This run uses the ASAP7 PDK with modified .lib files. The gates' delay, capacitance and power values were changed, so the results differ from those of the original ASAP7. The other PDK files (.lef, .gds, wire RC) are unchanged.

$ cat src/rtl/router_in_port.sv
`default_nettype none
// ============================================================================
//  Module   : router_in_port
//  Purpose  : Router-side receiver for one endpoint link. Reassembles 32-bit
//             packets sent as 4 bytes (MSB first) over the put/free
//             handshake, buffers whole packets in a small FIFO and decodes
//             the destination field of the head packet into a one-hot
//             output-port request held until the crossbar acknowledges it.
//  Ports    : clk             - rising-edge clock
//             rst_b           - asynchronous active-low reset
//             put_inbound     - payload_inbound carries a valid byte
//             payload_inbound - packet byte, order [31:24] .. [7:0]
//             free_inbound    - registered: a full packet may be started
//             pkt_out         - head-of-FIFO packet (combinational read)
//             pkt_valid       - FIFO non-empty
//             req             - one-hot output-port request of head packet
//             pkt_ack         - crossbar took the head packet (pop)
//             proto_err       - sticky protocol-error flag
//  Options  : ROUTER_IN_PROTO_CHECK_EN - when defined, put gaps inside a
//             packet abort it and puts without free set proto_err.
//             When undefined proto_err is tied low.
//  Revision : 1.0 - initial release
// ============================================================================
module router_in_port #(
   parameter int DEPTH     = 2,
   parameter int NUM_PORTS = 4,
   parameter int DEST_LSB  = 24,
   parameter int DEST_W    = 2
) (
   input  logic                 clk,
   input  logic                 rst_b,
   input  logic                 put_inbound,
   input  logic [7:0]           payload_inbound,
   output logic                 free_inbound,
   output logic [31:0]          pkt_out,
   output logic                 pkt_valid,
   output logic [NUM_PORTS-1:0] req,
   input  logic                 pkt_ack,
   output logic                 proto_err
);

   localparam int PW = $clog2(DEPTH);
   localparam int CW = PW + 1;

   localparam logic [0:0] ST_IDLE = 1'b0;
   localparam logic [0:0] ST_RECV = 1'b1;

   logic [0:0]    state, state_nxt;
   logic [1:0]    bcnt, bcnt_nxt;
   logic [23:0]   shift, shift_nxt;
   logic          push;
   logic          pop;
   logic [31:0]   push_data;
   logic [PW-1:0] wr_ptr, rd_ptr;
   logic [CW-1:0] count, count_nxt;
   logic          free_nxt;
   logic [31:0]   mem [DEPTH];

`ifdef ROUTER_IN_PROTO_CHECK_EN
   logic          err_set;
   logic          err_r;
`endif

   // ------------------------------------------------------------------
   // Byte reassembly FSM
   // ------------------------------------------------------------------
   always_comb begin
      state_nxt = state;
      bcnt_nxt  = bcnt;
      shift_nxt = shift;
      push      = 1'b0;
`ifdef ROUTER_IN_PROTO_CHECK_EN
      err_set   = 1'b0;
`endif
      case (state)
         ST_RECV: begin
            if (put_inbound) begin
               shift_nxt = {shift[15:0], payload_inbound};
               if (bcnt == 2'd3) begin
                  push      = 1'b1;
                  bcnt_nxt  = 2'd0;
                  state_nxt = ST_IDLE;
               end else begin
                  bcnt_nxt = bcnt + 2'd1;
               end
            end
`ifdef ROUTER_IN_PROTO_CHECK_EN
            else begin
               // A gap inside a packet discards the partial packet.
               bcnt_nxt  = 2'd0;
               state_nxt = ST_IDLE;
               err_set   = 1'b1;
            end
`endif
         end
         default: begin
            if (put_inbound && free_inbound) begin
               shift_nxt = {16'd0, payload_inbound};
               bcnt_nxt  = 2'd1;
               state_nxt = ST_RECV;
            end
`ifdef ROUTER_IN_PROTO_CHECK_EN
            else if (put_inbound) begin
               err_set = 1'b1;
            end
`endif
         end
      endcase
   end

   assign push_data = {shift, payload_inbound};

   // ------------------------------------------------------------------
   // FIFO bookkeeping. free_inbound reserves a slot before the first
   // byte, so a push never lands on a full FIFO.
   // ------------------------------------------------------------------
   assign pkt_valid = (count != '0);
   assign pop       = pkt_ack && pkt_valid;
   assign count_nxt = count + CW'(push) - CW'(pop);
   assign free_nxt  = (state_nxt == ST_IDLE) && (count_nxt < CW'(DEPTH));
   assign pkt_out   = mem[rd_ptr];

   always_ff @(posedge clk or negedge rst_b) begin
      if (!rst_b) begin
         state        <= ST_IDLE;
         bcnt         <= 2'd0;
         shift        <= 24'd0;
         wr_ptr       <= '0;
         rd_ptr       <= '0;
         count        <= '0;
         free_inbound <= 1'b0;
         for (int i = 0; i < DEPTH; i++) begin
            mem[i] <= 32'd0;
         end
      end else begin
         state        <= state_nxt;
         bcnt         <= bcnt_nxt;
         shift        <= shift_nxt;
         count        <= count_nxt;
         free_inbound <= free_nxt;
         if (push) begin
            mem[wr_ptr] <= push_data;
            wr_ptr      <= wr_ptr + PW'(1);
         end
         if (pop) begin
            rd_ptr <= rd_ptr + PW'(1);
         end
      end
   end

   // ------------------------------------------------------------------
   // Destination decode: out-of-range destinations match no port.
   // ------------------------------------------------------------------
   for (genvar gi = 0; gi < NUM_PORTS; gi++) begin : g_req
      assign req[gi] = pkt_valid && (pkt_out[DEST_LSB +: DEST_W] == DEST_W'(gi));
   end

   // ------------------------------------------------------------------
   // Protocol error flag
   // ------------------------------------------------------------------
`ifdef ROUTER_IN_PROTO_CHECK_EN
   always_ff @(posedge clk or negedge rst_b) begin
      if (!rst_b) begin
         err_r <= 1'b0;
      end else if (err_set) begin
         err_r <= 1'b1;
      end
   end
   assign proto_err = err_r;
`else
   assign proto_err = 1'b0;
`endif

endmodule
`default_nettype wire

$ cat config.mk
export PLATFORM = asap7
export DESIGN_NAME = router_in_port
export DESIGN_NICKNAME = d
export VERILOG_FILES = /design/src/rtl/router_in_port.sv
export SDC_FILE = /design/constraint.sdc
export NUM_CORES = 1
export LEC_CHECK = 0
export ABC_CLOCK_PERIOD_IN_PS = 230
export BC_NLDM_LIB_FILES = /design/modified/asap7sc7p5t_AO_RVT_FF_nldm_211120.lib /design/modified/asap7sc7p5t_INVBUF_RVT_FF_nldm_220122.lib /design/modified/asap7sc7p5t_OA_RVT_FF_nldm_211120.lib /design/modified/asap7sc7p5t_SIMPLE_RVT_FF_nldm_211120.lib /design/modified/asap7sc7p5t_SEQ_RVT_FF_nldm_220123.lib
export BUFFER_PORTS_ARGS = -buffer_cell BUFx2_ASAP7_75t_R
export CORE_UTILIZATION = 40
export CORNER = BC
export CTS_BUF_LIST = BUFx2_ASAP7_75t_R BUFx4_ASAP7_75t_R BUFx8_ASAP7_75t_R
export CTS_CLUSTER_DIAMETER = 30
export DETAILED_ROUTE_END_ITERATION = 6
export PLACE_DENSITY = 0.57
export SLEW_MARGIN = 20
export SYNTH_ARGS = -nofsm -noshare
export SYNTH_HDL_FRONTEND = slang
export SYNTH_SLANG_ARGS = --single-unit
export TNS_END_PERCENT = 50
$ cat constraint.sdc
# times in ps, capacitances in fF
create_clock -name clk -period 230 [get_ports clk]
set_input_delay 11.5 -clock clk [delete_from_list [all_inputs] [get_ports clk]]
set_output_delay 11.5 -clock clk [all_outputs]
set_load 5 [all_outputs]
$ cat asap7_excerpts/config.mk
# Some lines of asap7/config.mk
# A value set with ?= is a default, which the design's own settings replace.
export DONT_USE_CELLS          = *x1p*_ASAP7* *xp*_ASAP7*
export DONT_USE_CELLS          += SDF* ICG*
export PLACE_DENSITY ?= 0.60
export MIN_ROUTING_LAYER       ?= M2
export MIN_CLK_ROUTING_LAYER   ?= M4
export MAX_ROUTING_LAYER       ?= M7
$ cat asap7_excerpts/tech.lef
# Some lines of asap7/lef/asap7_tech_1x_201209.lef
LAYER M1
  TYPE ROUTING ;
  DIRECTION VERTICAL ;
  PITCH 0.036 ;
  WIDTH 0.018 ;
END M1
LAYER M2
  TYPE ROUTING ;
  DIRECTION HORIZONTAL ;
  WIDTH 0.018 ;
  PITCH 0.045 0.036 ;
END M2
LAYER M3
  TYPE ROUTING ;
  DIRECTION VERTICAL ;
  PITCH 0.036 ;
  WIDTH 0.018 ;
END M3
LAYER M4
  TYPE ROUTING ;
  DIRECTION HORIZONTAL ;
  PITCH 0.048 ;
  WIDTH 0.024 ;
END M4
LAYER M5
  TYPE ROUTING ;
  DIRECTION VERTICAL ;
  PITCH 0.048 ;
  WIDTH 0.024 ;
END M5
LAYER M6
  TYPE ROUTING ;
  DIRECTION HORIZONTAL ;
  PITCH 0.064 ;
  WIDTH 0.032 ;
END M6
LAYER M7
  TYPE ROUTING ;
  DIRECTION VERTICAL ;
  PITCH 0.064 ;
  WIDTH 0.032 ;
  TYPE ROUTING ;
  DIRECTION VERTICAL ;
END M7
# Some lines of asap7/lef/asap7sc7p5t_28_R_1x_220121a.lef
SITE asap7sc7p5t
  CLASS CORE ;
  SIZE 0.054 BY 0.270 ;
END asap7sc7p5t
$ cat asap7_excerpts/setRC.tcl
# Some lines of asap7/setRC.tcl
# kohm/um and fF/um, for estimates until the routed wires are extracted.
set_layer_rc -layer M2 -resistance 4.62311E-02 -capacitance 1.84542E-01
set_layer_rc -layer M3 -resistance 3.63251E-02 -capacitance 1.53955E-01
set_layer_rc -layer M4 -resistance 2.03083E-02 -capacitance 1.89434E-01
set_layer_rc -layer M5 -resistance 1.93005E-02 -capacitance 1.71593E-01
set_layer_rc -layer M6 -resistance 1.18619E-02 -capacitance 1.76146E-01
set_layer_rc -layer M7 -resistance 1.25311E-02 -capacitance 1.47030E-01
set_wire_rc -signal -resistance 3.23151E-02 -capacitance 1.73323E-01
set_wire_rc -clock -resistance 5.13971E-02 -capacitance 1.44549E-01
$ cat asap7_excerpts/modified/cells.lib
/* modified .lib: these are not the original PDK's values */
/* Excerpt of the modified library that the flow read. Cells: for some kinds of gate, the type with
   the most instances after synthesis of the first run. Some cells of the worst setup path after
   synthesis of the first run are included. Delay tables are given for some arcs of that path, cut
   to the rows and columns near its slews and loads. The other tables are samples, cut to their
   first index points. Units and nominal conditions, the same in each file, are given once.
   Everything else is left out. */
/* /design/modified/asap7sc7p5t_AO_RVT_FF_nldm_211120.lib (modified) */
library (asap7sc7p5t_AO_RVT_FF_nldm_211120) {
  delay_model : table_lookup;
  capacitive_load_unit (1,ff);
  leakage_power_unit : "1pW";
  time_unit : "1ps";
  voltage_unit : "1V";
  nom_voltage : 0.77;
  lu_table_template (delay_template_7x7_x1) {
    variable_1 : input_net_transition;
    variable_2 : total_output_net_capacitance;
  }
  power_lut_template (power_template_7x7_x1) {
    variable_1 : input_transition_time;
    variable_2 : total_output_net_capacitance;
  }
  cell (AO21x1_ASAP7_75t_R) {
    area : 0.08748;
    pin (Y) {
      direction : output;
      function : "(A1 * A2) + (B)";
      timing () {
        related_pin : "A1";
        timing_sense : positive_unate;
        timing_type : combinational;
        cell_fall (delay_template_7x7_x1) {
          index_1 ("20, 40, 80");
          index_2 ("1.44, 2.88");
          values ( \
            "21.4513, 25.3601", \
            "25.8369, 29.8579", \
            "32.1988, 36.1561" \
          );
        }
      }
    }
    pin (A1) {
      direction : input;
      capacitance : 0.582808;
    }
    pin (A2) {
      direction : input;
      capacitance : 0.596123;
    }
    pin (B) {
      direction : input;
      capacitance : 0.596395;
    }
  }
  cell (AOI21x1_ASAP7_75t_R) {
    area : 0.11664;
    leakage_power () {
      value : 97.759;
    }
    pin (Y) {
      direction : output;
      function : "(!A1 * !B) + (!A2 * !B)";
      internal_power () {
        related_pin : "B";
        when : "(!A1 * !A2)";
        rise_power (power_template_7x7_x1) {
          index_1 ("5, 10, 20");
          index_2 ("0.36, 0.72");
          values ( \
            "0.272832, 0.276849", \
            "0.268241, 0.270469", \
            "0.271806, 0.272604" \
          );
        }
      }
    }
    pin (A1) {
      direction : input;
      capacitance : 1.1654;
    }
    pin (A2) {
      direction : input;
      capacitance : 1.02438;
    }
    pin (B) {
      direction : input;
      capacitance : 1.16712;
    }
  }
}
/* /design/modified/asap7sc7p5t_INVBUF_RVT_FF_nldm_220122.lib (modified) */
library (asap7sc7p5t_INVBUF_RVT_FF_nldm_211120) {
  lu_table_template (delay_template_7x7_x1) {
    variable_1 : input_net_transition;
    variable_2 : total_output_net_capacitance;
  }
  cell (BUFx2_ASAP7_75t_R) {
    area : 0.0729;
    leakage_power () {
      value : 113.072;
    }
    pin (Y) {
      direction : output;
      function : "A";
      timing () {
        related_pin : "A";
        timing_sense : positive_unate;
        timing_type : combinational;
        cell_rise (delay_template_7x7_x1) {
          index_1 ("5, 10, 20");
          index_2 ("1.44, 2.88");
          values ( \
            "12.448, 14.6914", \
            "13.9437, 16.1814", \
            "16.5945, 18.8182" \
          );
        }
      }
    }
    pin (A) {
      direction : input;
      capacitance : 0.750155;
    }
  }
  cell (INVx1_ASAP7_75t_R) {
    area : 0.04374;
    leakage_power () {
      value : 35.5517;
    }
    pin (Y) {
      direction : output;
      function : "!A";
      timing () {
        related_pin : "A";
        timing_sense : negative_unate;
        timing_type : combinational;
        cell_rise (delay_template_7x7_x1) {
          index_1 ("10, 20");
          index_2 ("2.88, 5.76, 11.52, 23.04");
          values ( \
            "14.7282, 23.6197, 41.2653, 76.496", \
            "18.8069, 27.7031, 45.2927, 80.4412" \
          );
        }
        cell_fall (delay_template_7x7_x1) {
          index_1 ("20, 40, 80, 160");
          index_2 ("2.88, 5.76");
          values ( \
            "16.7999, 24.8616", \
            "21.8723, 31.8824", \
            "28.1046, 41.6835", \
            "35.8756, 53.6371" \
          );
        }
      }
    }
    pin (A) {
      direction : input;
      capacitance : 0.622182;
    }
  }
}
/* /design/modified/asap7sc7p5t_OA_RVT_FF_nldm_211120.lib (modified) */
library (asap7sc7p5t_OA_RVT_FF_nldm_211120) {
  lu_table_template (delay_template_7x7_x1) {
    variable_1 : input_net_transition;
    variable_2 : total_output_net_capacitance;
  }
  cell (OAI22x1_ASAP7_75t_R) {
    area : 0.1458;
    leakage_power () {
      value : 259.368;
    }
    pin (Y) {
      direction : output;
      function : "(!A1 * !A2) + (!B1 * !B2)";
      timing () {
        related_pin : "A1";
        timing_sense : negative_unate;
        timing_type : combinational;
        cell_rise (delay_template_7x7_x1) {
          index_1 ("5, 10");
          index_2 ("0.72, 1.44");
          values ( \
            "7.63713, 9.67781", \
            "8.76496, 10.7997" \
          );
        }
      }
    }
    pin (A1) {
      direction : input;
      capacitance : 1.23357;
    }
    pin (A2) {
      direction : input;
      capacitance : 1.37525;
    }
    pin (B1) {
      direction : input;
      capacitance : 1.13752;
    }
    pin (B2) {
      direction : input;
      capacitance : 1.28674;
    }
  }
}
/* /design/modified/asap7sc7p5t_SIMPLE_RVT_FF_nldm_211120.lib (modified) */
library (asap7sc7p5t_SIMPLE_RVT_FF_nldm_250407) {
  lu_table_template (delay_template_7x7) {
    variable_1 : input_net_transition;
    variable_2 : total_output_net_capacitance;
  }
  power_lut_template (power_template_7x7) {
    variable_1 : input_transition_time;
    variable_2 : total_output_net_capacitance;
  }
  cell (AND2x2_ASAP7_75t_R) {
    area : 0.08748;
    cell_leakage_power : 154.448;
    leakage_power () {
      value : 154.448;
    }
    pin (Y) {
      direction : output;
      function : "(A * B)";
      internal_power () {
        related_pin : "B";
        rise_power (power_template_7x7) {
          index_1 ("5, 10, 20");
          index_2 ("1.44, 2.88");
          values ( \
            "0.45043, 0.465471", \
            "0.443619, 0.456766", \
            "0.435047, 0.44318" \
          );
        }
      }
    }
    pin (A) {
      direction : input;
      capacitance : 0.542906;
    }
    pin (B) {
      direction : input;
      capacitance : 0.553931;
    }
  }
  cell (AND3x1_ASAP7_75t_R) {
    area : 0.08748;
    pin (Y) {
      direction : output;
      function : "(A * B * C)";
      timing () {
        related_pin : "B";
        timing_sense : positive_unate;
        timing_type : combinational;
        cell_rise (delay_template_7x7) {
          index_1 ("40, 80");
          index_2 ("2.88, 5.76, 11.52");
          values ( \
            "31.8878, 40.7132, 57.2648", \
            "36.2587, 45.097, 61.783" \
          );
        }
      }
    }
    pin (A) {
      direction : input;
      capacitance : 0.627189;
    }
    pin (B) {
      direction : input;
      capacitance : 0.587949;
    }
    pin (C) {
      direction : input;
      capacitance : 0.6196;
    }
  }
  cell (NAND2x1_ASAP7_75t_R) {
    area : 0.08748;
    cell_leakage_power : 129.981;
    leakage_power () {
      value : 129.981;
    }
    pin (Y) {
      direction : output;
      function : "(!A) + (!B)";
      timing () {
        related_pin : "A";
        timing_sense : negative_unate;
        timing_type : combinational;
        cell_rise (delay_template_7x7) {
          index_1 ("5, 10");
          index_2 ("0.72, 1.44");
          values ( \
            "10.3141, 12.9771", \
            "12.494, 15.1729" \
          );
        }
      }
    }
    pin (A) {
      direction : input;
      capacitance : 0.992662;
    }
    pin (B) {
      direction : input;
      capacitance : 0.994106;
    }
  }
  cell (NOR2x1_ASAP7_75t_R) {
    area : 0.08748;
    cell_leakage_power : 50.9189;
    leakage_power () {
      value : 50.9189;
    }
    pin (Y) {
      direction : output;
      function : "(!A * !B)";
      timing () {
        related_pin : "A";
        timing_sense : negative_unate;
        timing_type : combinational;
        cell_rise (delay_template_7x7) {
          index_1 ("5, 10");
          index_2 ("0.72, 1.44");
          values ( \
            "5.01103, 6.40619", \
            "5.91112, 7.35081" \
          );
        }
      }
    }
    pin (A) {
      direction : input;
      capacitance : 1.27464;
    }
    pin (B) {
      direction : input;
      capacitance : 1.2919;
    }
  }
  cell (OR5x1_ASAP7_75t_R) {
    area : 0.11664;
    cell_leakage_power : 125.239;
    leakage_power () {
      value : 125.239;
    }
    pin (Y) {
      direction : output;
      function : "(A) + (B) + (C) + (D) + (E)";
      timing () {
        related_pin : "A";
        timing_sense : positive_unate;
        timing_type : combinational;
        cell_rise (delay_template_7x7) {
          index_1 ("5, 10");
          index_2 ("0.72, 1.44, 2.88");
          values ( \
            "11.6962, 13.7859, 17.5781", \
            "13.1783, 15.2677, 19.0691" \
          );
        }
      }
    }
    pin (A) {
      direction : input;
      capacitance : 0.641094;
    }
    pin (B) {
      direction : input;
      capacitance : 0.5904;
    }
    pin (C) {
      direction : input;
      capacitance : 0.588136;
    }
    pin (D) {
      direction : input;
      capacitance : 0.588594;
    }
    pin (E) {
      direction : input;
      capacitance : 0.634663;
    }
  }
  cell (TIEHIx1_ASAP7_75t_R) {
    area : 0.04374;
    cell_leakage_power : 1.70375;
    leakage_power () {
      value : 1.70375;
    }
    pin (H) {
      direction : output;
      function : "1";
    }
  }
  cell (XNOR2x2_ASAP7_75t_R) {
    area : 0.16038;
    cell_leakage_power : 294.837;
    leakage_power () {
      value : 294.837;
    }
    pin (Y) {
      direction : output;
      function : "(A * B) + (!A * !B)";
      timing () {
        related_pin : "A";
        timing_sense : non_unate;
        timing_type : combinational;
        cell_rise (delay_template_7x7) {
          index_1 ("5, 10, 20");
          index_2 ("1.44, 2.88, 5.76");
          values ( \
            "23.2235, 25.763, 30.3223", \
            "24.5176, 27.0631, 31.6178", \
            "26.7824, 29.3247, 33.8912" \
          );
        }
      }
    }
    pin (A) {
      direction : input;
      capacitance : 1.19046;
    }
    pin (B) {
      direction : input;
      capacitance : 1.11577;
    }
  }
}
/* /design/modified/asap7sc7p5t_SEQ_RVT_FF_nldm_220123.lib (modified) */
library (asap7sc7p5t_SEQ_RVT_FF_nldm_220123) {
  lu_table_template (delay_template_7x7) {
    variable_1 : input_net_transition;
    variable_2 : total_output_net_capacitance;
  }
  power_lut_template (passive_power_template_7x1) {
    variable_1 : input_transition_time;
  }
  cell (DFFASRHQNx1_ASAP7_75t_R) {
    area : 0.37908;
    leakage_power () {
      value : 268.846;
    }
    pin (QN) {
      direction : output;
      function : "IQN";
      timing () {
        related_pin : "CLK";
        timing_sense : non_unate;
        timing_type : rising_edge;
        cell_rise (delay_template_7x7) {
          index_1 ("5, 10");
          index_2 ("2.88, 5.76");
          values ( \
            "56.0295, 67.7399", \
            "57.8784, 69.5864" \
          );
        }
      }
    }
    pin (CLK) {
      direction : input;
      capacitance : 0.493089;
      internal_power () {
        when : "(!D * !RESETN * !SETN * !QN)";
        rise_power (passive_power_template_7x1) {
          index_1 ("5, 10, 20");
          values ( \
            "0.28767, 0.283508, 0.279476" \
          );
        }
      }
    }
    pin (D) {
      direction : input;
      capacitance : 0.61096;
    }
    pin (RESETN) {
      direction : input;
      capacitance : 0.786851;
    }
    pin (SETN) {
      direction : input;
      capacitance : 1.14117;
    }
    ff (IQN,IQNN) {
      clear : "!SETN";
      clocked_on : "CLK";
      next_state : "!D";
      preset : "!RESETN";
    }
  }
}
The following results are with the modified .lib, not the original.
=== Yosys cells after proc, flatten, opt, wreduce, memory -nomap -nowiden ===
Index checks and enable logic that the tools add are counted.
Widths: inputs -> output; s select.

* $add $sub $neg: 5
* Magnitude comparators: 4
* Equal/unequal tests: 5
* Mux-type cells: 20
* Bitwise logic cells: 3
* Reductions and logical operators: 12

{| class="wikitable"
|+ Operator list
! operator !! number
|-
| $mux 32 || 4
|-
| $mux 24 || 3
|-
| $bwmux 64 || 1
|-
| $demux 32 s1 || 1
|-
| $logic_and 1x1->1 || 8
|-
| $mux 2 || 4
|-
| $mux 1 || 7
|-
| $eq 2x2->1 const B || 3
|-
| $ge 2x2->1 const B || 2
|-
| $not 1->2 || 2
|-
| $reduce_bool 2->1 || 2
|-
| $add 1x1->1 const B || 2
|-
| $add 2x1->2 || 1
|-
| $add 2x1->2 const B || 1
|-
| $eq 2x1->1 const B || 1
|-
| $logic_not 2->1 || 1
|-
| $lt 2x1->1 const B || 1
|-
| $lt 2x2->1 const B || 1
|-
| $ne 2x2->1 const B || 1
|-
| $reduce_and 2->1 || 1
|-
| $sub 2x1->2 || 1
|-
| $not 1->1 || 1
|}

* Flip-flop bits (word level): 96
* Input port bits: 12
* Output and inout bits: 39

=== Longest topological paths before layout ===
Gate-level depths: netlist of the first run.

* Depth in word-level cells: 8
* Depth in mapped cells: 7
* Depth with buffers taken out: 4

=== Least setup slack after synthesis of the first run ===
No wires, ideal clock.

* Path type: flip-flop to output port
* From: reg rd_ptr
* To: out req[3]
* Arrival: 187.8 ps
* Setup slack: 30.7 ps
* Stages on the path, launching flop included: 5
* Cell sequence: DFFASRHQNx1 > INVx1 > AO21x1 > INVx1 > AND3x1

* Longest elaborated chain between the ends: 6

{| class="wikitable"
|+ RTL lines
! item !! RTL line !! text
|-
| from (decl) || 54 || <nowiki>logic [PW-1:0] wr_ptr, rd_ptr;</nowiki>
|-
| from (signal assigned) || 146 || <nowiki>rd_ptr <= rd_ptr + PW'(1);</nowiki>
|-
| $not 1->2 (implied by the code) || 121 || <nowiki>assign pkt_out = mem[rd_ptr];</nowiki>
|-
| $mux 32 (implied by the code) (3 in series) || 121 ||
|-
| named net pkt_out[24] || 35 || <nowiki>output logic [31:0] pkt_out,</nowiki>
|-
| $eq 2x2->1 || 155 || <nowiki>assign req[gi] = pkt_valid && (pkt_out[DEST_LSB +: DEST_W] == DEST_W'(gi));</nowiki>
|-
| $logic_and 1x1->1 || 155 ||
|-
| to (decl) || 37 || <nowiki>output logic [NUM_PORTS-1:0] req,</nowiki>
|}

The timed path passes the listed nets, and every way through them passes these cells. The select of a mux whose other input is x is not followed.

=== Worst setup path in the final report of the first run ===
* From: reg rd_ptr
* To: out req[3]

* Longest elaborated chain between the ends: 6

{| class="wikitable"
|+ RTL lines
! item !! RTL line
|-
| $not 1->2 (implied by the code) || 121
|-
| $mux 32 (implied by the code) (3 in series) || 121
|-
| $eq 2x2->1 || 155
|-
| $logic_and 1x1->1 || 155
|}

Every way passes these cells. The select of a mux whose other input is x is not followed.

=== The excerpt's cells in the synthesized netlist of the first run ===
{| class="wikitable"
|+ Cells by type
! cell !! number !! area (sq um)
|-
| DFFASRHQNx1 || 96 || 36.392
|-
| AND2x2 || 83 || 7.261
|-
| AOI21x1 || 72 || 8.398
|-
| AO21x1 || 32 || 2.799
|-
| NOR2x1 || 20 || 1.750
|-
| BUFx2 || 20 || 1.458
|-
| OAI22x1 || 16 || 2.333
|-
| INVx1 || 16 || 0.700
|-
| NAND2x1 || 10 || 0.875
|-
| XNOR2x2 || 3 || 0.481
|-
| AND3x1 || 3 || 0.262
|-
| OR5x1 || 1 || 0.117
|-
| TIEHIx1 || 1 || 0.044
|-
| types not in the excerpt (13) || 28 || 3.076
|-
| all cells || 401 || 65.945
|}

=== Slew, load and delay along the worst setup path after synthesis of the first run ===
No wires, ideal clock.

* Path type: flip-flop to output port
* Launch clock arrival: 0.0 ps

{| class="wikitable"
|+ Arcs
! cell !! pins !! transitions !! input slew (ps) !! fanout !! output load (fF) !! arc delay (ps) !! output arrival (ps)
|-
| DFFASRHQNx1 || CLK -> QN || rise -> rise || 0.0 || 6 || 3.96 || 58.6 || 58.6
|-
| INVx1 || A -> Y || rise -> fall || 40.6 || 6 || 5.57 || 31.4 || 89.9
|-
| AO21x1 || A1 -> Y || fall -> fall || 40.6 || 3 || 2.47 || 28.8 || 118.8
|-
| INVx1 || A -> Y || fall -> rise || 16.5 || 3 || 6.82 || 29.5 || 148.3
|-
| AND3x1 || B -> Y || rise -> rise || 50.0 || 1 || 5.00 || 39.5 || 187.8
|}

* Arrival: 187.8 ps
* Required time: 218.5 ps
* Setup slack: 30.7 ps

The following results are with the modified .lib, not the original.
==> reports/results.env, run 1 <==
REGTOREGSTARTPOINT='state$_DFF_PN0_'
CORE.ROWCOUNT=47
ROUTED-VIA-COUNT=4293
YOSYS-TOP-CELLS-AREA='DFFASRHQNx1_ASAP7_75t_R 55%, AOI21x1_ASAP7_75t_R 13%, AND2x2_ASAP7_75t_R 11%'
TIMING.CRITICAL_PATH.MODE_CELL='BUFx3_ASAP7_75t_R'
TIMING.HOLD.WS_PS=3.24
SYNTH_ASYNC_SR_FLOP_SHARE_PCT=100
RATIO_OF_CELLS_WITH_DRIVE_ABOVE_1_IN_THE_FINAL_LAYOUT_PCT=39.0
LEAKAGE_POWER_OF_THE_DESIGN_uW=0.0571
CP_NUM_BUF_INV=3
PATH_CLASS='reg -> out'
DRT-INITIAL-DRC-COUNT=108
DRV_CAP=0
FINAL.SETUP_SKEW_PS=2.93
SYN_AVG_CELL_AREA_UM2=0.164
FINALCRITPERIODSHARE_PCT=100
SYNTH-WARNING-COUNT=1
CP_ARRIVAL_PS=219
REGTOREGSETUPSLACK_PS=17
MAX_FREQ_MHz=4330
GRT-OVFL-TOTAL=0
FINALHOLDVIOLATIONS=0
DIE_WIDTH_UM=14.8
SYNTHDISTINCTLIBCELLS=26
GRT_PASS1_VIAS=4003
M2_WIRE_LENGTH_UM=528
IR_DROP_mV=8.23
WORST_SETUP_PATH_START_KIND='register'
FINISH.NET_COUNT=603
MAXSLEWVIOLCOUNT=0
ROUTED-WL-M4_UM=78
FAILED_CHECKS='negative setup slack'
WORSTPATHREQUIRED_PS=219
YOSYS_REGISTER_BITS=96
SYN_INST=401
DRT_WL_TOTAL_UM=1270
YOSYS.AREA.TOP_TYPE_SHARE_PCT=55.2
TRITONCTS_NUM_SINKS=96
ROUTED_WIRE_LENGTH_PER_INSTANCE_UM=1.84
DESIGN_AREA_UM2=81.4
CTS-ROOT-TO-SINK-BUFFERS=2
GRT_START_MAX_NET_PINS=44
HOLDCRITSTARTPOINT='pkt_ack'
MIN_PERIOD_PS=231
FLOW.AREA_GROWTH_FROM_SYNTHESIS_PCT=23.4
MAIN_COMBINATIONAL_CELL_FAMILY_BY_AREA_AFTER_SYNTHESIS='compound AO/OA/AOI/OAI gates'
SYNTHESIS.AREA_UM2=65.9
POWER_PER_CELL_AREA_nW_PER_UM2=39000
SYNTH_COMMON_CELLS='96 x DFFASRHQNx1_ASAP7_75t_R, 83 x AND2x2_ASAP7_75t_R, 72 x AOI21x1_ASAP7_75t_R'
DIE_Y_UM=14.8
RUN_STATUS='complete, but fails checks'
MIN_PATH_CELLS=4
YOSYS.AREA_SHARE.SIMPLE_PCT=16.4
CLOCK_TREE.HTREE_LEVEL_COUNT=3
SYNTHFLOPTYPE='DFFASRHQNx1_ASAP7_75t_R'
INITIAL_CORE_UTILIZATION_PCT=40.6
GLOBALPLACE.CONGESTION=0.534
ROUTED-WL-M3_UM=626
SYNTH-XOR-AREA-SHARE_PCT=0.730
SYNTH_COMPOUND_AREA_SHARE_PCT=23.0
P_INT_uW=1830
AVGVIACOUNTPERCELL=6.23
CRITPATHTOPFAMILY='flip-flops'
R2R-END='mem[39]$_DFFE_PN0P_'
ENDPOINT_KIND='output pin'
IOPINCOUNT=51
SEQPWRFRAC_PCT=37.5
PLACEMENT.SETUP.WORST_SLACK_PS=29.5
NUMCTSBUFFERS=9
POWER_FRAC_CLOCK_PCT=10.4
WHS_ENDPOINT='free_inbound$_DFF_PN0_'
SWITCHING_SHARE_OF_POWER_PCT=42.5
LAYOUT_SETUP_WS_PS=-0.788
CLK_TRANSITION_REPORTED_PATHS_PS=18
SETUP_VIOL_COUNT_FINAL=2
SLOWEST_STAGE='DFFASRHQNx1_ASAP7_75t_R'
CP_CELL_SEQUENCE='BUFx3, AND2x4, AO21x2, INVx3, AND3x1, BUFx3'
FLOORPLAN.DIE_AREA_UM2=220
GRT.TOTAL_USAGE_PCT=7.31
HOLDCRITPATHCLASS='in -> reg'
DETAILEDPLACEMENTHPWL_UM=867
P_SW_uW=1350
LARGEST_FANOUT_ON_THE_CRITICAL_PATH=3
CRITICAL-PATH-MAX-STAGE-DELAY_PS=61
POST-ROUTE-DRC-COUNT=0
FIRST_PASS_GRT_WIRE_LENGTH_UM=2080
POST-SYNTH-TOP-COUNT-CELL='DFFASRHQNx1_ASAP7_75t_R'
WORST_SLEW_PIN_SLEW_PS=109
ANTENNA-DIODE-COUNT=0
ANTENNA_LEFT=0
FINALPOWER_uW=3180
FIRST_PASS_ITERS=2
CORE_AREA_UM2=162
SYNTH_FA_HA_AREA_SHARE_PCT=0
POWER.SHARE.COMBINATIONAL_PCT=52.1
SYNTHDOMINANTAREACELLTYPE='DFFASRHQNx1_ASAP7_75t_R'
CLKLATENCYLATEPIN_PS=48
DETAILED_PLACE.AREA_UM2=75.8
RSZ0062_AT_GRT='true'
TOTALNEGATIVESETUPSLACK_PS=-1.54
SYNTH_SEQUENTIAL_AREA_RATIO_PCT=55.2
PORT_BUFFERS=49
MAX_SLEW_MARGIN_PCT=65.9
CTS_ROOT_BUF='BUFx4_ASAP7_75t_R'
CTS_TREE='done'
WORST_R2R_PATH_DEPTH=5
==> final cells by class <==
type                    count  area (um^2)
inverters                  17        0.831
clock buffers               9        0.919
tie cells                  97         4.24
flip-flops and latches     96         36.4
multi-input cells         260         27.1
clock inverters             6        0.292
fillers                   860         81.0
well taps                  94         2.74
repair buffers            110         8.85
==> routing by layer <==
metal,share of wire [%],GRT usage (%),up-vias
M7,0,0,-
M6,0,0,0
M1,-,-,1608
M3,49,14.0,173
M5,2.9,2.51,0
M2,42,17.7,2471
M4,6.1,1.66,41
==> worst max path at each step <==
stage / start / end / slack [ps] / cells past startpoint
final: rd_ptr$_DFFE_PN0P_ / req[3] / -0.8 / 6
after global routing: rd_ptr$_DFFE_PN0P_ / req[3] / -8 / 6
after CTS: rd_ptr$_DFFE_PN0P_ / pkt_out[27] / -1 / 5
after detailed placement: state$_DFF_PN0_ / mem[59]$_DFFE_PN0P_ / 30 / 5
after global placement: state$_DFF_PN0_ / mem[54]$_DFFE_PN0P_ / 31 / 5
after floorplan: rd_ptr$_DFFE_PN0P_ / req[3] / 31 / 4
==> kinds of logic after synthesis <==
| logic type | after synthesis |
|---|---|
| AO/OA/AOI/OAI | 135 |
| buffers and inverters | 43 |
| other | 2 |
| flip-flops | 96 |
| AND/OR/NAND/NOR | 122 |
| XOR/XNOR | 3 |
==> power by group through the flow <==
stage          Combinational [uW]  Sequential (uW)  Clock (uW)
2_1_floorplan                1160             1160           0
6_report                     1650             1190         330
5_1_grt                      1730             1210         354
3_3_place_gp                 1480             1200           0
3_5_place_dp                 1490             1200           0
4_1_cts                      1600             1180         337
==> registers in the layout, indices dropped and copies added (netlist names) <==
register	flops
bcnt	2
count	2
free_inbound	1
mem	64
rd_ptr	1
shift	24
state	1
wr_ptr	1
==> timing repair <==
action / CTS / global route
hold buffers: 38 / 1
endpoints found under the setup margin: 13 / 28
resized for setup: 10 / 24
pin swaps: 2 / 5
setup buffers: 4 / 1
gates cloned: 1 / 0
hold endpoints to repair: 53 / 17
==> tightest hold or removal path, delay by kind of cell <==
kind            cells  cell delay, ps
compound gates      2              29
buf+inv             2              27
==> stage by stage <==
| step | cells | utilization [%] |
|---|---|---|
| after CTS | 687 | 49.5 |
| after detailed placement | 629 | 46.7 |
| after global placement | 629 | 46.7 |
| after floorplan | 496 | - |
| after global routing | 689 | 50.1 |
| final | 689 | 50.1 |
==> cells in the final DEF (no fill, tap or decap), drive strengths merged <==
cell type	netlist	final
AND2	83	83
NAND2	11	11
INV	17	23
TIEHI	1	96
NOR2	20	20
OAI21	1	1
AOI21	72	72
OA21	12	12
OR5	1	1
AND5	1	1
TIELO	1	1
OR3	1	1
OR4	1	1
OAI22	16	16
DFFASRHQN	96	96
BUF	26	119
AO21	32	32
OR2	1	1
AND3	3	3
AOI211	1	1
XNOR2	3	3
AO22	1	1
No activity file was read; power rests on OpenSTA's default activity.
==> run 2, diff against run 1 <==
Settings changed: REMOVE_ABC_BUFFERS from default to 1, SETUP_SLACK_MARGIN from default to 40.0.
The following results are with the modified .lib, not the original.
==> run 2 against run 1 <==
Against the previous run:
- the flow now finishes without violations
- total power grew 8.5%
- sequential power is essentially flat
- clock power grew 11%
- critical endpoint is now req[0]
- largest power group unchanged
==> reports/results.env, run 2 (synthesized netlist as in run 1, its figures left out) <==
LARGEST_FANOUT_ON_THE_CRITICAL_PATH=4
R2R-END='mem[31]$_DFFE_PN0P_'
CLKLATENCYLATEPIN_PS=49
REGTOREGSETUPSLACK_PS=25
POWER_PER_CELL_AREA_nW_PER_UM2=40600
RSZ0062_AT_GRT='true'
TRITONCTS_NUM_SINKS=96
WORSTPATHREQUIRED_PS=219
CTS_TREE='done'
PATH_CLASS='reg -> out'
ANTENNA-DIODE-COUNT=0
PLACEMENT.SETUP.WORST_SLACK_PS=28.3
NUMCTSBUFFERS=9
CP_CELL_SEQUENCE='BUFx3, BUFx12f, AND2x4, AOI21x1, AO21x2, NOR2x1, BUFx3'
REGISTERS.TOP_BY_FF_COUNT='mem'
CORE_AREA_UM2=162
DRT-INITIAL-DRC-COUNT=50
FINALCRITPERIODSHARE_PCT=97.9
SETUP_VIOL_COUNT_FINAL=0
CLOCK_TREE.HTREE_LEVEL_COUNT=3
GRT.TOTAL_USAGE_PCT=7.30
ROUTED-VIA-COUNT=4339
MAX_SLEW_MARGIN_PCT=62.8
TIMING.CRITICAL_PATH.MODE_CELL='BUFx3_ASAP7_75t_R'
AVGVIACOUNTPERCELL=6.27
DIE_WIDTH_UM=14.8
LAYOUT_SETUP_WS_PS=4.88
FINALHOLDVIOLATIONS=0
MAX_REG_FLOPS=64
IR_DROP_mV=8.20
GRT_START_MAX_NET_PINS=71
CRITICAL-PATH-MAX-STAGE-DELAY_PS=56
RUN_STATUS='complete, no violations'
FLOORPLAN.DIE_AREA_UM2=220
WORST_SETUP_PATH_START_KIND='register'
FLOW.AREA_GROWTH_FROM_SYNTHESIS_PCT=28.7
TOTALNEGATIVESETUPSLACK_PS=0
CTS-ROOT-TO-SINK-BUFFERS=2
GRT_PASS1_VIAS=4022
INITIAL_CORE_UTILIZATION_PCT=40.6
CTS_ROOT_BUF='BUFx4_ASAP7_75t_R'
FINISH.NET_COUNT=605
PORT_BUFFERS=49
FIRST_PASS_ITERS=3
REGTOREGSTARTPOINT='state$_DFF_PN0_'
MOST_FREQUENT_CELLS_IN_THE_LAYOUT='96 x DFFASRHQNx1_ASAP7_75t_R, 96 x TIEHIx1_ASAP7_75t_R, 72 x AOI21x1_ASAP7_75t_R'
DETAILEDPLACEMENTHPWL_UM=773
POST-ROUTE-DRC-COUNT=0
CP_ARRIVAL_PS=214
ANTENNA_LEFT=0
RATIO_OF_CELLS_WITH_DRIVE_ABOVE_1_IN_THE_FINAL_LAYOUT_PCT=39.6
CORE.ROWCOUNT=47
HOLDCRITPATHCLASS='in -> async'
MIN_PERIOD_PS=225
DIE_Y_UM=14.8
WORST_R2R_PATH_DEPTH=5
GLOBALPLACE.CONGESTION=0.513
MAX_FREQ_MHz=4440
SLOWEST_STAGE='DFFASRHQNx1_ASAP7_75t_R'
ROUTED_WIRE_LENGTH_PER_INSTANCE_UM=1.88
DRT_WL_TOTAL_UM=1300
GRT-OVFL-TOTAL=0
FINAL.SETUP_SKEW_PS=3.89
IOPINCOUNT=51
ENDPOINT_KIND='output pin'
MAXSLEWVIOLCOUNT=0
WORST_SLEW_PIN_SLEW_PS=119
CLK_TRANSITION_REPORTED_PATHS_PS=20
DRV_CAP=0
LARGEST_REGISTERS='mem (64), shift (24)'
LEAKAGE_POWER_OF_THE_DESIGN_uW=0.0648
FIRST_PASS_GRT_WIRE_LENGTH_UM=2060
FINAL_CORE_UTILIZATION_PCT=52.2
==> run 2: through the flow <==
step	instance area [um^2]	hold WS (ps)	power [uW]	cells
floorplan	67.9	-8.95	2270	470
global placement	75.8	20.7	2670	628
detailed placement	75.8	21.8	2690	628
CTS	82.1	6.08	3310	686
global route	84.8	5.05	3570	692
finish	84.8	4.76	3450	692
==> run 2: worst max-delay path by stage <==
stage                       start                   to  slack [ps]  cells past startpoint
4_1_cts        rd_ptr$_DFFE_PN0P_           pkt_out[2]           4                      6
6_report       rd_ptr$_DFFE_PN0P_               req[0]           5                      7
3_5_place_dp      state$_DFF_PN0_  mem[47]$_DFFE_PN0P_          28                      5
3_3_place_gp      state$_DFF_PN0_  mem[47]$_DFFE_PN0P_          32                      5
5_1_grt        rd_ptr$_DFFE_PN0P_               req[0]          -3                      7
2_1_floorplan  rd_ptr$_DFFE_PN0P_               req[3]        -181                      4
==> run 2: layout make-up <==
type | instances | area (um^2)
Timing Repair Buffer | 112 | 10.6
Tie cell | 97 | 4.24
Tap cell | 94 | 2.74
Clock buffer | 10 | 1.09
Fill cell | 892 | 77.6
Multi-Input combinational cell | 260 | 28.6
Clock inverter | 6 | 0.335
Inverter | 17 | 0.860
Sequential cell | 96 | 36.4
==> run 2: critical path, delay by kind of cell (launching register included) <==
kind | cells | cell delay (ps)
buffers and inverters | 3 | 51
DFF | 1 | 56
AOI/OAI and AO/OA | 2 | 35
and+or+nand+nor | 2 | 21
==> run 2: power breakdown <==
part,leakage (uW),internal (uW),switching (uW)
combinational,0.0474,971,921
sequential,0.0161,901,286
clock,0.00128,161,206
total,0.0648,2030,1410
==> run 2: metal layers <==
layer | wire length (um) | share of wire, % | vias up | global-route usage, %
M7 | 0 | 0 | - | 0
M6 | 0 | 0 | 0 | 0
M5 | 35 | 2.7 | 0 | 2.51
M4 | 74 | 5.7 | 43 | 1.62
M3 | 641 | 49 | 166 | 14.3
M2 | 553 | 42 | 2517 | 17.3
M1 | - | - | 1613 | -
==> run 2: timing repair <==
| action | in CTS | in global routing |
|---|---|---|
| gates resized for setup | 67 | 46 |
| pin swaps | 5 | 24 |
| endpoints found under the setup margin | 71 | 83 |
| endpoints found under the hold margin | 56 | 0 |
| hold buffers | 32 | 0 |
| setup buffers | 7 | 5 |
| gates cloned | 3 | 1 |
==> run 3, diff against run 2 <==
Settings changed: CTS_BUF_LIST BUFx2_ASAP7_75t_R BUFx4_ASAP7_75t_R BUFx8_ASAP7_75t_R to default.
The following results are with the modified .lib, not the original.
==> run 3 against run 2 <==
Against the previous run:
- worst hold slack worse by 0.052 ps
- sequential share of layout area unchanged
- non-clock buffer count unchanged
- cell count unchanged
- first-iteration DRC count unchanged
- flip-flop and latch count unchanged
- count of clock-buffer cells in the layout grew 1
- clock skew up 0.32 ps
- critical path depth unchanged
==> reports/results.env, run 3 (synthesized netlist as in run 1, its figures left out) <==
ROUTED_WIRE_LENGTH_PER_INSTANCE_UM=1.89
DRV_CAP=0
RATIO_OF_CELLS_WITH_DRIVE_ABOVE_1_IN_THE_FINAL_LAYOUT_PCT=39.6
ROUTED-VIA-COUNT=4357
GRT_PASS1_VIAS=4025
ANTENNA_LEFT=0
ENDPOINT_KIND='output pin'
CLOCK_TREE.HTREE_LEVEL_COUNT=3
PLACED_CELLS=628
FINALCRITPERIODSHARE_PCT=98.2
SETUP_VIOL_COUNT_FINAL=0
FINAL_CORE_UTILIZATION_PCT=52.2
DRT_WL_TOTAL_UM=1310
MAX_SLEW_MARGIN_PCT=61.9
REGTOREGSETUPSLACK_PS=24
FLOORPLAN.DIE_AREA_UM2=220
CRIT_START='rd_ptr$_DFFE_PN0P_'
NUMCTSBUFFERS=9
REGISTERS.TOP_BY_FF_COUNT='mem'
MAXSLEWVIOLCOUNT=0
GRT-OVFL-TOTAL=0
CLKLATENCYLATEPIN_PS=50
IR_DROP_mV=8.18
WORST_SLEW_PIN_SLEW_PS=122
WORSTPATHREQUIRED_PS=219
GRT_START_MAX_NET_PINS=71
FLOW.AREA_GROWTH_FROM_SYNTHESIS_PCT=28.7
CTS_ROOT_BUF='BUFx4_ASAP7_75t_R'
RSZ0062_AT_GRT='true'
CORE.ROWCOUNT=47
MAX_REG_FLOPS=64
CTS_TREE='done'
FINALPOWER_uW=3450
DIE_Y_UM=14.8
WORST_SETUP_PATH_START_KIND='register'
MOST_FREQUENT_CELLS_IN_THE_LAYOUT='96 x DFFASRHQNx1_ASAP7_75t_R, 96 x TIEHIx1_ASAP7_75t_R, 72 x AOI21x1_ASAP7_75t_R'
INSTANCES_NO_FILL=692
FIRST_PASS_GRT_WIRE_LENGTH_UM=2060
REGTOREGSTARTPOINT='state$_DFF_PN0_'
CP_ARRIVAL_PS=214
DRT-INITIAL-DRC-COUNT=50
CLK_TRANSITION_REPORTED_PATHS_PS=19
FIRST_PASS_ITERS=4
LARGEST_REGISTERS='mem (64), shift (24)'
DIE_WIDTH_UM=14.8
LEAKAGE_POWER_OF_THE_DESIGN_uW=0.0648
FINALHOLDVIOLATIONS=0
FINAL.SETUP_SKEW_PS=4.22
GLOBALPLACE.CONGESTION=0.513
PLACEMENT.SETUP.WORST_SLACK_PS=28.3
AVGVIACOUNTPERCELL=6.30
R2R-END='mem[31]$_DFFE_PN0P_'
RUN_STATUS='complete, no violations'
CORE_AREA_UM2=162
LARGEST_FANOUT_ON_THE_CRITICAL_PATH=4
HOLDCRITPATHCLASS='in -> async'
IOPINCOUNT=51
PORT_BUFFERS=49
CTS-ROOT-TO-SINK-BUFFERS=2
TIMING.HOLD.WS_PS=4.71
GRT.TOTAL_USAGE_PCT=7.31
PATH_CLASS='reg -> out'
ANTENNA-DIODE-COUNT=0
MAX_FREQ_MHz=4430
MIN_PERIOD_PS=226
INITIAL_CORE_UTILIZATION_PCT=40.6
POST-ROUTE-DRC-COUNT=0
POWER_PER_CELL_AREA_nW_PER_UM2=40700
FINISH.NET_COUNT=605
TRITONCTS_NUM_SINKS=96
WORST_R2R_PATH_DEPTH=5
LAYOUT_SETUP_WS_PS=4.10
DETAILEDPLACEMENTHPWL_UM=773
[run 3: cell types whose count changed in the layout (fill, tap and decap cells not counted), sizes merged]
cell  delta
BUF      +1
INV      -1
[run 3: what timing repair did]
action | in CTS | in global routing
cloned | 3 | 1
gates resized for setup | 67 | 46
setup buffers | 7 | 5
hold buffers | 32 | 0
setup endpoints to repair | 71 | 83
endpoints found under the hold margin | 56 | 0
pin swaps | 5 | 24
[run 3: per-layer routing]
metal  wire length [um]  up-vias  GRT usage [%]
M1                    -     1613              -
M2                  552     2529           17.3
M3                  642      175           14.3
M4                   74       40           1.62
M5                   35        0           2.57
M6                    0        0              0
M7                    0        -              0
[run 3: cell type report]
type | count | area [um^2]
repair buffers | 112 | 10.6
clock inverters | 5 | 0.277
flip-flops and latches | 96 | 36.4
fillers | 894 | 77.6
clock buffers | 11 | 1.15
well taps | 94 | 2.74
tie cells | 97 | 4.24
multi-input cells | 260 | 28.6
inverters | 17 | 0.860
[run 3: report_power, final]
group | switching, uW | total, uW | internal (uW)
clock network | 205 | 370 | 164
logic | 921 | 1890 | 971
registers | 286 | 1190 | 901
[run 3: worst max-delay path by stage]
| stage | endpoint | cells after the start |
|---|---|---|
| after floorplan | req[3] | 4 |
| after global placement | mem[47]$_DFFE_PN0P_ | 5 |
| after detailed placement | mem[47]$_DFFE_PN0P_ | 5 |
| after CTS | pkt_out[2] | 6 |
| after global routing | req[0] | 7 |
| final | req[0] | 7 |
[run 3: worst max-delay path, stage by stage (launching register included)]
cell and delay [ps]:
DFFASRHQNx1_ASAP7_75t_R 56, BUFx3_ASAP7_75t_R 21, BUFx12f_ASAP7_75t_R 14, AND2x4_ASAP7_75t_R 14, AOI21x1_ASAP7_75t_R 15, AO21x2_ASAP7_75t_R 20
NOR2x1_ASAP7_75t_R 7, BUFx3_ASAP7_75t_R 16
[run 3: stage by stage]
step	cell area (um^2)	TNS, ps
after floorplan	67.9	-3877
after global placement	75.8	0
after detailed placement	75.8	0
after CTS	82.1	0
after global routing	84.8	-9.29
final	84.8	0
